[src/rtl/led_array_pkg.sv]
// Shared definitions for the LED array AXI4-Lite register block:
// register indices, CH_CTRL bit positions, AXI response codes and a
// byte-lane merge helper.
package led_array_pkg;

  localparam int unsigned REG_CTRL    = 0;
  localparam int unsigned REG_STATUS  = 1;
  localparam int unsigned REG_EVENT   = 2;
  localparam int unsigned REG_IRQ_EN  = 3;
  localparam int unsigned REG_CH_BASE = 4;

  localparam int unsigned CH_MODE_BIT   = 0;
  localparam int unsigned CH_ENABLE_BIT = 1;
  localparam int unsigned CH_HOLD_BIT   = 2;
  localparam int unsigned CH_CTRL_W     = 3;

  localparam logic [1:0] RESP_OKAY   = 2'b00;
  localparam logic [1:0] RESP_SLVERR = 2'b10;

  // Replace only the strobed byte lanes of old with data.
  function automatic logic [31:0] apply_wstrb(input logic [31:0] old,
                                              input logic [31:0] data,
                                              input logic [3:0]  strb);
    logic [31:0] res;
    res = old;
    for (int unsigned b = 0; b < 4; b++) begin
      if (strb[b]) res[8*b +: 8] = data[8*b +: 8];
    end
    return res;
  endfunction

endpackage

[src/rtl/led_array_evt_capture.sv]
// Rising-edge capture of led_sts into sticky EVENT bits with W1C, plus the
// registered level interrupt.
// Ports: clk/rst (async, active-high); led_sts in; irq_en in; clr in
// (W1C mask, one-cycle); evt_bits out (EVENT register); irq out.
module led_array_evt_capture
  import led_array_pkg::*;
#(
  parameter int unsigned N_CH = 3
) (
  input  logic            clk,
  input  logic            rst,
  input  logic [N_CH-1:0] led_sts,
  input  logic [N_CH-1:0] irq_en,
  input  logic [N_CH-1:0] clr,
  output logic [N_CH-1:0] evt_bits,
  output logic            irq
);

  logic [N_CH-1:0] prev;

  always_ff @(posedge clk or posedge rst) begin
    if (rst) begin
      prev     <= '0;
      evt_bits <= '0;
      irq      <= 1'b0;
    end else begin
      prev     <= led_sts;
      // Set term is OR-ed after the clear so a coincident edge wins.
      evt_bits <= (evt_bits & ~clr) | (led_sts & ~prev);
      irq      <= |(evt_bits & irq_en);
    end
  end

endmodule

[src/rtl/led_array_s_axi_lite_if.sv]
// AXI4-Lite slave register block for an LED array controller.
// Ports: aclk/areset (async, active-high); AXI4-Lite slave AW/W/B/AR/R;
// user_resetn (soft reset, active-low); irq; per-channel mode/enable/hold;
// duration (32 bits per channel); led_sts (LED state input).
module led_array_s_axi_lite_if
  import led_array_pkg::*;
#(
  parameter int unsigned N_CH       = 3,
  parameter int unsigned ADDR_WIDTH = 7
) (
  input  logic                 aclk,
  input  logic                 areset,
  input  logic [ADDR_WIDTH-1:0] awaddr,
  input  logic [2:0]           awprot,
  input  logic                 awvalid,
  output logic                 awready,
  input  logic [31:0]          wdata,
  input  logic [3:0]           wstrb,
  input  logic                 wvalid,
  output logic                 wready,
  output logic [1:0]           bresp,
  output logic                 bvalid,
  input  logic                 bready,
  input  logic [ADDR_WIDTH-1:0] araddr,
  input  logic [2:0]           arprot,
  input  logic                 arvalid,
  output logic                 arready,
  output logic [31:0]          rdata,
  output logic [1:0]           rresp,
  output logic                 rvalid,
  input  logic                 rready,
  output logic                 user_resetn,
  output logic                 irq,
  output logic [N_CH-1:0]      mode,
  output logic [N_CH-1:0]      enable,
  output logic [N_CH-1:0]      hold,
  output logic [N_CH*32-1:0]   duration,
  input  logic [N_CH-1:0]      led_sts
);

  localparam int unsigned IDX_W  = ADDR_WIDTH - 2;
  localparam int unsigned N_REGS = REG_CH_BASE + 2 * N_CH;

  // Holds all ready outputs low while in reset and for the first cycle after.
  logic                 ready_en;
  logic                 aw_full;
  logic [IDX_W-1:0]     aw_idx;
  logic                 w_full;
  logic [31:0]          w_data;
  logic [3:0]           w_strb;

  logic                 ctrl_q;
  logic [N_CH-1:0]      irq_en_q;
  logic [CH_CTRL_W-1:0] ch_ctrl_q [N_CH];
  logic [31:0]          ch_dur_q  [N_CH];
  logic [N_CH-1:0]      evt_bits;
  logic [N_CH-1:0]      evt_clr;

  logic [31:0]          regs_view [N_REGS];
  logic [31:0]          wr_sel;
  logic [31:0]          rd_sel;
  logic [31:0]          wr_cur;
  logic [31:0]          wr_merged;
  logic [31:0]          rd_val;
  logic                 wr_fire;
  logic                 wr_ok;
  logic                 rd_ok;

  logic                 unused_bits;
  assign unused_bits = ^{awprot, arprot, awaddr[1:0], araddr[1:0]};

  assign awready = ready_en & ~aw_full & ~bvalid;
  assign wready  = ready_en & ~w_full & ~bvalid;
  assign arready = ready_en & arvalid & ~rvalid;

  assign wr_fire = aw_full & w_full & ~bvalid;
  assign wr_sel  = 32'(aw_idx);
  assign rd_sel  = 32'(araddr[ADDR_WIDTH-1:2]);
  assign wr_ok   = wr_sel < N_REGS;
  assign rd_ok   = rd_sel < N_REGS;

  always_comb begin
    for (int unsigned i = 0; i < N_REGS; i++) regs_view[i] = '0;
    regs_view[REG_CTRL]   = {31'b0, ctrl_q};
    regs_view[REG_STATUS] = 32'(led_sts);
    regs_view[REG_EVENT]  = 32'(evt_bits);
    regs_view[REG_IRQ_EN] = 32'(irq_en_q);
    for (int unsigned k = 0; k < N_CH; k++) begin
      regs_view[REG_CH_BASE + 2*k]     = 32'(ch_ctrl_q[k]);
      regs_view[REG_CH_BASE + 2*k + 1] = ch_dur_q[k];
    end
  end

  always_comb begin
    wr_cur = '0;
    rd_val = '0;
    for (int unsigned i = 0; i < N_REGS; i++) begin
      if (wr_sel == i) wr_cur = regs_view[i];
      if (rd_sel == i) rd_val = regs_view[i];
    end
    wr_merged = apply_wstrb(wr_cur, w_data, w_strb);
  end

  always_comb begin
    evt_clr = '0;
    if (wr_fire && wr_ok && wr_sel == REG_EVENT && w_strb[0]) evt_clr = w_data[N_CH-1:0];
  end

  // Write path: AW and W buffered independently, register update and
  // bvalid share the same edge.
  always_ff @(posedge aclk or posedge areset) begin
    if (areset) begin
      ready_en <= 1'b0;
      aw_full  <= 1'b0;
      aw_idx   <= '0;
      w_full   <= 1'b0;
      w_data   <= '0;
      w_strb   <= '0;
      bvalid   <= 1'b0;
      bresp    <= RESP_OKAY;
      ctrl_q   <= 1'b0;
      irq_en_q <= '0;
      for (int unsigned k = 0; k < N_CH; k++) begin
        ch_ctrl_q[k] <= '0;
        ch_dur_q[k]  <= '0;
      end
    end else begin
      ready_en <= 1'b1;
      if (awvalid && awready) begin
        aw_full <= 1'b1;
        aw_idx  <= awaddr[ADDR_WIDTH-1:2];
      end
      if (wvalid && wready) begin
        w_full <= 1'b1;
        w_data <= wdata;
        w_strb <= wstrb;
      end
      if (wr_fire) begin
        aw_full <= 1'b0;
        w_full  <= 1'b0;
        bvalid  <= 1'b1;
        bresp   <= wr_ok ? RESP_OKAY : RESP_SLVERR;
        if (wr_ok) begin
          if (wr_sel == REG_CTRL)   ctrl_q   <= wr_merged[0];
          if (wr_sel == REG_IRQ_EN) irq_en_q <= wr_merged[N_CH-1:0];
          for (int unsigned k = 0; k < N_CH; k++) begin
            if (wr_sel == REG_CH_BASE + 2*k)     ch_ctrl_q[k] <= wr_merged[CH_CTRL_W-1:0];
            if (wr_sel == REG_CH_BASE + 2*k + 1) ch_dur_q[k]  <= wr_merged;
          end
        end
      end else if (bvalid && bready) begin
        bvalid <= 1'b0;
      end
    end
  end

  always_ff @(posedge aclk or posedge areset) begin
    if (areset) begin
      rvalid <= 1'b0;
      rdata  <= '0;
      rresp  <= RESP_OKAY;
    end else if (arvalid && arready) begin
      rvalid <= 1'b1;
      rdata  <= rd_ok ? rd_val : '0;
      rresp  <= rd_ok ? RESP_OKAY : RESP_SLVERR;
    end else if (rvalid && rready) begin
      rvalid <= 1'b0;
    end
  end

  led_array_evt_capture #(.N_CH(N_CH)) u_evt (
    .clk      (aclk),
    .rst      (areset),
    .led_sts  (led_sts),
    .irq_en   (irq_en_q),
    .clr      (evt_clr),
    .evt_bits (evt_bits),
    .irq      (irq)
  );

  assign user_resetn = ctrl_q;

  always_comb begin
    for (int unsigned k = 0; k < N_CH; k++) begin
      mode[k]             = ch_ctrl_q[k][CH_MODE_BIT];
      enable[k]           = ch_ctrl_q[k][CH_ENABLE_BIT];
      hold[k]             = ch_ctrl_q[k][CH_HOLD_BIT];
      duration[32*k +: 32] = ch_dur_q[k];
    end
  end

endmodule
[config.mk]
export PLATFORM = asap7
export DESIGN_NAME = led_array_s_axi_lite_if
export DESIGN_NICKNAME = d
export VERILOG_FILES = /design/src/rtl/led_array_pkg.sv /design/src/rtl/led_array_evt_capture.sv /design/src/rtl/led_array_s_axi_lite_if.sv
export SDC_FILE = /design/constraint.sdc
export NUM_CORES = 1
export LEC_CHECK = 0
export ABC_AREA = 1
export BUFFER_PORTS_ARGS = -buffer_cell BUFx3_ASAP7_75t_R
export CAP_MARGIN = 10
export CORE_MARGIN = 2.5
export CORE_UTILIZATION = 58
export CORNER = BC
export CTS_BUF_LIST = BUFx2_ASAP7_75t_R
export CTS_CLUSTER_SIZE = 12
export DETAILED_ROUTE_END_ITERATION = 16
export PLACE_DENSITY = 0.83
export SYNTH_ARGS = -nofsm -noshare
export SYNTH_HDL_FRONTEND = slang
export SYNTH_SLANG_ARGS = --single-unit
[constraint.sdc]
# times in ps, capacitances in fF
create_clock -name aclk -period 445 [get_ports aclk]
set_input_delay 44.5 -clock aclk [delete_from_list [all_inputs] [get_ports aclk]]
set_output_delay 44.5 -clock aclk [all_outputs]
set_load 1 [all_outputs]
* Yosys cells after proc, flatten, opt, wreduce, memory -nomap -nowiden
Cells that the tools add are included.
Widths: inputs -> output; s select.
** Word-level totals
- Bits in registers :: 198
- Input bits :: 66
- Logic and storage cells :: 118
** Cells by class
- Order comparisons :: 2
- Equal/unequal tests :: 18
- Muxes and demuxes :: 35
- Bitwise operators :: 18
- Reduce and logical (&&, ||, !) cells :: 23
** Operators with widths (count)
- $mux 32 :: 18
- $logic_not 32->1 :: 2
- $eq 5x3->1 const B :: 8
- $mux 8 :: 4
- $reduce_and 3->1 :: 8
- $eq 5x2->1 const B :: 4
- $eq 5x4->1 const B :: 4
- $eq 5x1->1 const B :: 2
- $lt 5x4->1 const B :: 2
- $and 3x3->3 :: 3
- $mux 1 :: 9
- $and 1x1->1 :: 8
- $logic_and 1x1->1 :: 8
- $reduce_bool 2->1 :: 4
- $mux 3 :: 2
- $not 3->3 :: 2
- $mux 2 :: 2
- $not 1->1 :: 4
- $or 3x3->3 :: 1
- $reduce_or 3->1 :: 1

* Depth between registers and ports, before layout
Gate-level depths: netlist of the first run.
- Word-level depth :: 12
- Depth in mapped cells :: 12
- Depth with buffers taken out :: 12

* Cells and area by module
Synthesis of the first run repeated with hierarchy kept, for this count alone.
** Second synthesis, totals
- Cells, all modules :: 1086
- Area total of the unflattened synthesis :: 153.498 um^2
** Modules (own cells, without submodules)
- led_array_s_axi_lite_if :: times used 1, cells an instance 1063, area an instance 149.226 um^2
- led_array_evt_capture :: times used 1, cells an instance 23, area an instance 4.272 um^2

* Worst setup path after synthesis of the first run
OpenSTA, ideal clock, no wires.
- Path kind :: register to register
- From :: register aw_idx[1]
- To :: register ch_dur_q (netlist bit duration[71])
- Library setup time :: 14.7 ps
- Arrival time :: 209.6 ps
- Required time :: 430.3 ps
- Setup slack :: 220.7 ps
- Stages on the path, launching flop included :: 9
- Path buffers :: 3
- Path through :: DFFASRHQNx1 AND2x2 OA211x2 BUFx3 AND2x2 BUFx3 BUFx3 NAND2x1 OA21x2
** On the way
- Word-level cells in the longest chain between the ends :: 9
** Ends and longest elaborated chain
- start, declared :: RTL line led_array_s_axi_lite_if.sv:47 : logic [IDX_W-1:0] aw_idx;
- start signal, assigned :: RTL line led_array_s_axi_lite_if.sv:131 : aw_idx <= awaddr[ADDR_WIDTH-1:2];
- $eq 5x2->1 :: RTL line led_array_s_axi_lite_if.sv:98 : if (wr_sel == i) wr_cur = regs_view[i];
- $mux 32 (7 in a row) :: RTL line led_array_s_axi_lite_if.sv:98
- $mux 8 :: RTL line led_array_pkg.sv:27 : if (strb[b]) res[8*b +: 8] = data[8*b +: 8];
- end signal, assigned by index :: RTL line led_array_s_axi_lite_if.sv:148 : if (wr_sel == REG_CH_BASE + 2*k + 1) ch_dur_q[k] <= wr_merged;
- end, declared :: RTL line led_array_s_axi_lite_if.sv:55 : logic [31:0] ch_dur_q [N_CH];
Several ways; a longest one is shown, not always the timed one.
A chain may end at the register's enable or synchronous reset.

* Final worst setup path of the first run
- From :: register aw_idx[4]
- To :: register ch_dur_q (netlist bit duration[37])
The elaborated chain is that of the path after synthesis.

==> impl_metrics.yaml, run 1 <==
detailed_routing:
  postRouteAntennaNets: 0
  vias: 11925
  wl_per_cell_um: 2.386
  drc: 0
  route.m3.wl_mm: 1.954
  first_iter_violations: 316
  m4WireLength_um: 587
  firstDrtPassIters: 4
  m2_length_mm: 1.242
  vias_per_cell: 7.201
  wirelength_mm: 3.952
die:
  core-area_um2: 257.2
  fp.dieW_um: 21.19
  start_util: 0.5908
  die-area_um2: 448.8
  pin_count: 214
  num_rows: 59
  die_h_um: 21.19
clock_network:
  clkSinkCount: 196
  cts-root-buf: "BUFx2"
  insertion_delay_ps: 68
  cts_buffer_depth: 2
  numCtsBuffers: 17
  htree_levels: 4
  cts_tree: "done"
  cts_setup_buffers: 0
  clk_pin_slew_worst_paths_ps: 44
placement:
  dpl-instance-area_um2: 177.3
  post-dp-hpwl_mm: 2.785
  io_buffers: 201
  place_congestion: 0.5896
  place_ws_ps: 113.9
sta:
  slew_headroom: 0.002818
  hold_violations: 0
  max_freq_mhz: 2773
  holdWs_ps: 6.613
  rsz0062_at_grt: "no"
  fin_tns_setup_ps: 0
  skew_ps: 9.376
  period_share: 0.8102
  worst_slack_ps: 84.44
  setup_viol: 0
  period_needed_ps: 360.6
  slew_viol_final: 0
  worst_pin_slew_ps: 319.1
global_route:
  grt.total_usage: 0.1041
  grt_start_max_net_pins: 105
  grt_pass1_wl_mm: 6.036
  grt_pass1_vias: 10805
  gr-total-overflow: 0
worst_hold_path:
  hold_path_class: "input pin to flip-flop"
  hold_start: "awvalid"
synth:
  synth_ff_type: "DFFASRHQNx1"
  yosysTopAreaCellShare: 0.4890
  synth_seq_cells: 196
  ys_top_cells_by_area: "DFFASRHQNx1 (49%), NAND2x1 (8.9%), OA21x2 (8.0%), INVx1 (4.9%), AO21x1 (4.5%)"
  async_reset_ff_frac: 1.000
  netlist_area_um2: 152.0
  ys_warn_count: 1
  synth.distinct_cells: 39
  synth_area_leader_cell: "DFFASRHQNx1"
  syn_inst: 1068
  yosysSeqAreaShare: 0.4890
  avgSynthCellArea_um2: 0.1423
critical_path:
  reg2reg_from: "aw_idx[4]$_DFFE_PP0P_"
  worstSetupPathType: "flip-flop to flip-flop"
  cp.arrival_ps: 412
  start_kind: "flip-flop"
  worstPathRequired_ps: 496
  cp-end-kind: "flip-flop"
  crit_start: "aw_idx[4]$_DFFE_PP0P_"
  reg2reg_slack_ps: 84
  path_max_fanout: 34
final_layout:
  fill_cells: 1385
  nNetsFinal: 1591
  multi_input_comb_area_um2: 64.11
  final_common_cell: "BUFx3"
  fin_area_um2: 188.1
  regArea_um2: 74.30
  diodes: 0
  drive_gt1_frac: 0.3355
  flow.area_growth_from_synthesis_pct: 23.79
  mostFrequentLayoutCells: "BUFx3 (207), TIEHIx1 (197), DFFASRHQNx1 (196)"
pwr:
  p_seq_frac: 0.385
  pwr-share-clk: 0.130
  finalPower_mw: 2.637
  switching_power_mw: 1.081
  power.density_nw_per_um2: 14020
  internal_power_mw: 1.555
  comb_power_share: 0.486
  swShare: 0.4102
  cellLeakagePower_nw: 98.22
  vdd_drop_max_mv: 4.682
job:
  maxCapViolCount: 0
run_status:
  status: "finished, final reports clean"
-- logic make-up after synthesis --
logic type	Yosys count	synth area share
DFF	196	0.4890
AOI/OAI and AO/OA	346	0.2512
other	2	0.0005757
and+or+nand+nor	283	0.1707
buffers and inverters	241	0.08856
-- critical path, stage by stage, from the launching register on --
cell	delay, ps
DFFASRHQNx1	74
NAND2x2	27
NOR2x2	13
NAND2x2	39
INVx6	19
AND2x2	51
BUFx6f	34
NAND2x1	24
OA21x2	18
-- registers in the layout, summed over array words and instances, names as in the netlist, 3 cells and up --
| signal | cells |
|---|---|
| aw_idx | 5 |
| rdata | 32 |
| duration | 96 |
| mode | 3 |
| u_evt.evt_bits | 3 |
| w_data | 32 |
| w_strb | 4 |
| irq_en_q | 3 |
| u_evt.prev | 3 |
| hold | 3 |
| enable | 3 |
-- routing by layer --
layer	global-route usage	share of wire
M7	0	0
M6	0	0
M5	0.02891	0.043
M4	0.04489	0.15
M3	0.2135	0.49
M2	0.2208	0.31
-- synthesized netlist by cell type, types with 6 or more instances --
library cell  number
DFFASRHQNx1      196
INVx1            170
NAND2x1          154
OA21x2           119
AO21x1            78
NOR2x1            67
BUFx2             42
AOI21x1           34
AO22x1            33
AO32x1            30
OA22x2            29
AND3x1            18
AND2x2            17
BUFx3             16
AOI22x1           13
OR5x1              8
OAI21x1            6
-- path summary, 6_finish.rpt --
path                                               endpoint  cells past startpoint
worst max register to register     duration[37]$_DFFE_PP0P_                      8
worst max-delay path               duration[37]$_DFFE_PP0P_                      8
worst min-delay path                  aw_idx[1]$_DFFE_PP0P_                      3
worst min register to register  u_evt.evt_bits[0]$_DFF_PP0_                      1
max in group asynchronous          duration[61]$_DFFE_PP0P_                      4
min in group asynchronous              rdata[9]$_DFFE_PP0P_                      4
-- power by group through the flow --
stage          clock (mW)  sequential [mW]  combinational [mW]
6_report            0.342             1.01                1.28
5_1_grt             0.360             1.02                1.34
4_1_cts             0.343             1.01                1.28
3_5_place_dp            0             1.03                1.26
3_3_place_gp            0             1.03                1.25
2_1_floorplan           0            0.997               0.961
-- area by class of cell --
cell class              count  share of cell area
repair buffers            306              0.1377
multi-input cells         629              0.3408
tie cells                 199             0.04628
well taps                 118             0.01829
inverters                 176             0.04209
clock buffers              18            0.006976
flip-flops and latches    196              0.3950
clock inverters            14             0.01287
-- repair_timing --
action | in CTS | in global routing
hold endpoints to repair | 51 | 13
gates resized for setup | 0 | 0
hold buffers | 87 | 5
-- per-stage QoR --
stage / instances / utilization
after detailed placement: 1530 / 0.6894
after floorplan: 1265 / -
final: 1656 / 0.7313
after global placement: 1530 / 0.6894
after CTS: 1649 / 0.7285
after global routing: 1656 / 0.7313
(Power assumes the default switching activity.)
==> run 2, diff against run 1 <==
--- a/config.mk
+++ b/config.mk
@@ -9,12 +9,12 @@
 export BUFFER_PORTS_ARGS = -buffer_cell BUFx3_ASAP7_75t_R
 export CAP_MARGIN = 10
 export CORE_MARGIN = 2.5
-export CORE_UTILIZATION = 58
+export CORE_UTILIZATION = 53
 export CORNER = BC
 export CTS_BUF_LIST = BUFx2_ASAP7_75t_R
 export CTS_CLUSTER_SIZE = 12
 export DETAILED_ROUTE_END_ITERATION = 16
-export PLACE_DENSITY = 0.83
+export PLACE_DENSITY = 0.8
 export SYNTH_ARGS = -nofsm -noshare
 export SYNTH_HDL_FRONTEND = slang
 export SYNTH_SLANG_ARGS = --single-unit
==> constraint.sdc (replaced) <==
# times in ps, capacitances in fF
create_clock -name aclk -period 290 [get_ports aclk]
set_input_delay 29 -clock aclk [delete_from_list [all_inputs] [get_ports aclk]]
set_output_delay 29 -clock aclk [all_outputs]
set_load 1 [all_outputs]
==> impl_metrics.yaml, run 2 (synthesis results as in run 1) <==
run_status:
  status: "finished, final reports clean"
final_layout:
  mostFrequentLayoutCells: "BUFx3 (213), TIEHIx1 (197), DFFASRHQNx1 (196)"
  diodes: 0
  fin_area_um2: 195.1
  fill_cells: 1467
  instances_no_fill: 1745
  flow.area_growth_from_synthesis_pct: 28.39
  nNetsFinal: 1676
  multi_input_comb_area_um2: 64.11
  fin_util: 0.7031
  final_common_cell: "BUFx3"
  regArea_um2: 74.30
  drive_gt1_frac: 0.3703
  largest_reg_flops: 96
sta:
  rsz0062_at_grt: "no"
  skew_ps: 10.18
  period_needed_ps: 289.3
  slew_headroom: 0.6185
  hold_violations: 0
  slew_viol_final: 0
  period_share: 0.9977
  max_freq_mhz: 3456
  setup_viol: 0
  fin_tns_setup_ps: 0
  worst_pin_slew_ps: 122.1
placement:
  post-dp-hpwl_mm: 3.014
  place_inst: 1549
  place_congestion: 0.5771
  io_buffers: 201
  dpl-instance-area_um2: 179.3
pwr:
  power.density_nw_per_um2: 21610
  finalPower_mw: 4.216
  cellLeakagePower_nw: 103.4
  vdd_drop_max_mv: 6.609
critical_path:
  max_stage_delay_ps: 71
  path_max_fanout: 42
  worstSetupPathType: "flip-flop to flip-flop"
  worstReg2RegEnd: "duration[85]$_DFFE_PP0P_"
  crit_slowest_cell: "DFFASRHQNx1"
  cp.arrival_ps: 341
  worstPathCellList: "NAND3x2, INVx2, AND3x4, AND2x2, BUFx6f, NAND2x1, OA21x2"
  start_kind: "flip-flop"
  reg2reg_from: "aw_idx[1]$_DFFE_PP0P_"
  cp-end-kind: "flip-flop"
  worstPathRequired_ps: 341
  crit_family: "simple AND/OR/NAND/NOR gates"
  reg2reg_depth: 7
  reg2reg_slack_ps: 0.7
  path_buf_inv: 2
job:
  maxCapViolCount: 0
die:
  pin_count: 214
  start_util: 0.5476
  die_h_um: 21.93
  fp.dieW_um: 21.93
  die-area_um2: 481.0
  core-area_um2: 277.5
  num_rows: 61
clock_network:
  insertion_delay_ps: 70
  cts-root-buf: "BUFx2"
  clk_pin_slew_worst_paths_ps: 44
  post_cts_resized: 0
  cts_buffer_depth: 2
  cts_tree: "done"
  htree_levels: 4
  numCtsBuffers: 17
  clkSinkCount: 196
worst_hold_path:
  hold_end: "w_data[19]$_DFFE_PP0P_"
  whs_path_depth: 5
  hold_start: "wdata[19]"
  hold_path_class: "input pin to flip-flop"
global_route:
  grt_start_max_net_pins: 54
  gr-total-overflow: 0
  grt_pass1_vias: 11224
  grt.total_usage: 0.1034
  grt_pass1_wl_mm: 6.310
detailed_routing:
  vias: 12399
  postRouteAntennaNets: 0
  wl_per_cell_um: 2.418
  firstDrtPassIters: 4
  wirelength_mm: 4.219
  first_iter_violations: 333
  drc: 0
  vias_per_cell: 7.105
[run 2: cell count changes in the layout (fill, tap and decap cells not counted), sizes merged]
cell  before  now
BUF      324  409
[run 2: worst max path at each step]
stage                           from                       end  slack [ps]  depth (start not counted)
4_1_cts        aw_idx[4]$_DFFE_PP0P_  duration[45]$_DFFE_PP0P_          20                          8
3_5_place_dp   aw_idx[4]$_DFFE_PP0P_  duration[41]$_DFFE_PP0P_          31                          8
5_1_grt        aw_idx[1]$_DFFE_PP0P_  duration[85]$_DFFE_PP0P_           5                          7
6_report       aw_idx[1]$_DFFE_PP0P_  duration[85]$_DFFE_PP0P_         0.7                          7
3_3_place_gp   aw_idx[4]$_DFFE_PP0P_  duration[40]$_DFFE_PP0P_          34                          8
2_1_floorplan  aw_idx[1]$_DFFE_PP0P_  duration[71]$_DFFE_PP0P_          66                          8
[run 2: what timing repair did]
item | 4_1_cts | 5_1_grt
hold endpoints to repair | 108 | 8
setup buffers | 0 | 1
endpoints found under the setup margin | 0 | 1
hold buffers | 156 | 7
[run 2: area by class of cell]
type	count	area share
clock buffer	18	0.006726
timing repair buffer	391	0.1676
tap	122	0.01823
clock inverter	14	0.01270
tie	199	0.04462
inverter	176	0.04065
sequential	196	0.3808
multi-input combinational	629	0.3286
[run 2: per-layer routing]
metal | vias to the layer above | GRT usage | wire (µm)
M7 | - | 0 | 0
M6 | 2 | 0 | 0
M5 | 6 | 0.02829 | 162
M4 | 157 | 0.03999 | 633
M3 | 1028 | 0.2133 | 2083
M2 | 6790 | 0.2229 | 1340
M1 | 4416 | - | -
[run 2: where the power goes]
group / switching, mW / leakage (nW) / internal (mW)
clock: 0.401 / 1.90 / 0.131
sequential: 0.208 / 22.0 / 1.34
combinational: 1.11 / 79.5 / 1.03
[run 2: worst register-to-register path, delay by kind of cell, from the launching register on]
family / cells / stage delay (ps)
AO/OA/AOI/OAI: 1 / 19
buffers and inverters: 2 / 26
flip-flops: 1 / 71
AND/OR/NAND/NOR: 4 / 157
[run 2: through the flow]
stage / hold slack (ps) / setup WS, ps
final: 4.758 / 0.6800
after global routing: 0.01837 / 4.983
after CTS: 0.8928 / 19.84
after detailed placement: 32.79 / 30.61
after global placement: 32.84 / 33.87
after floorplan: 19.03 / 65.69
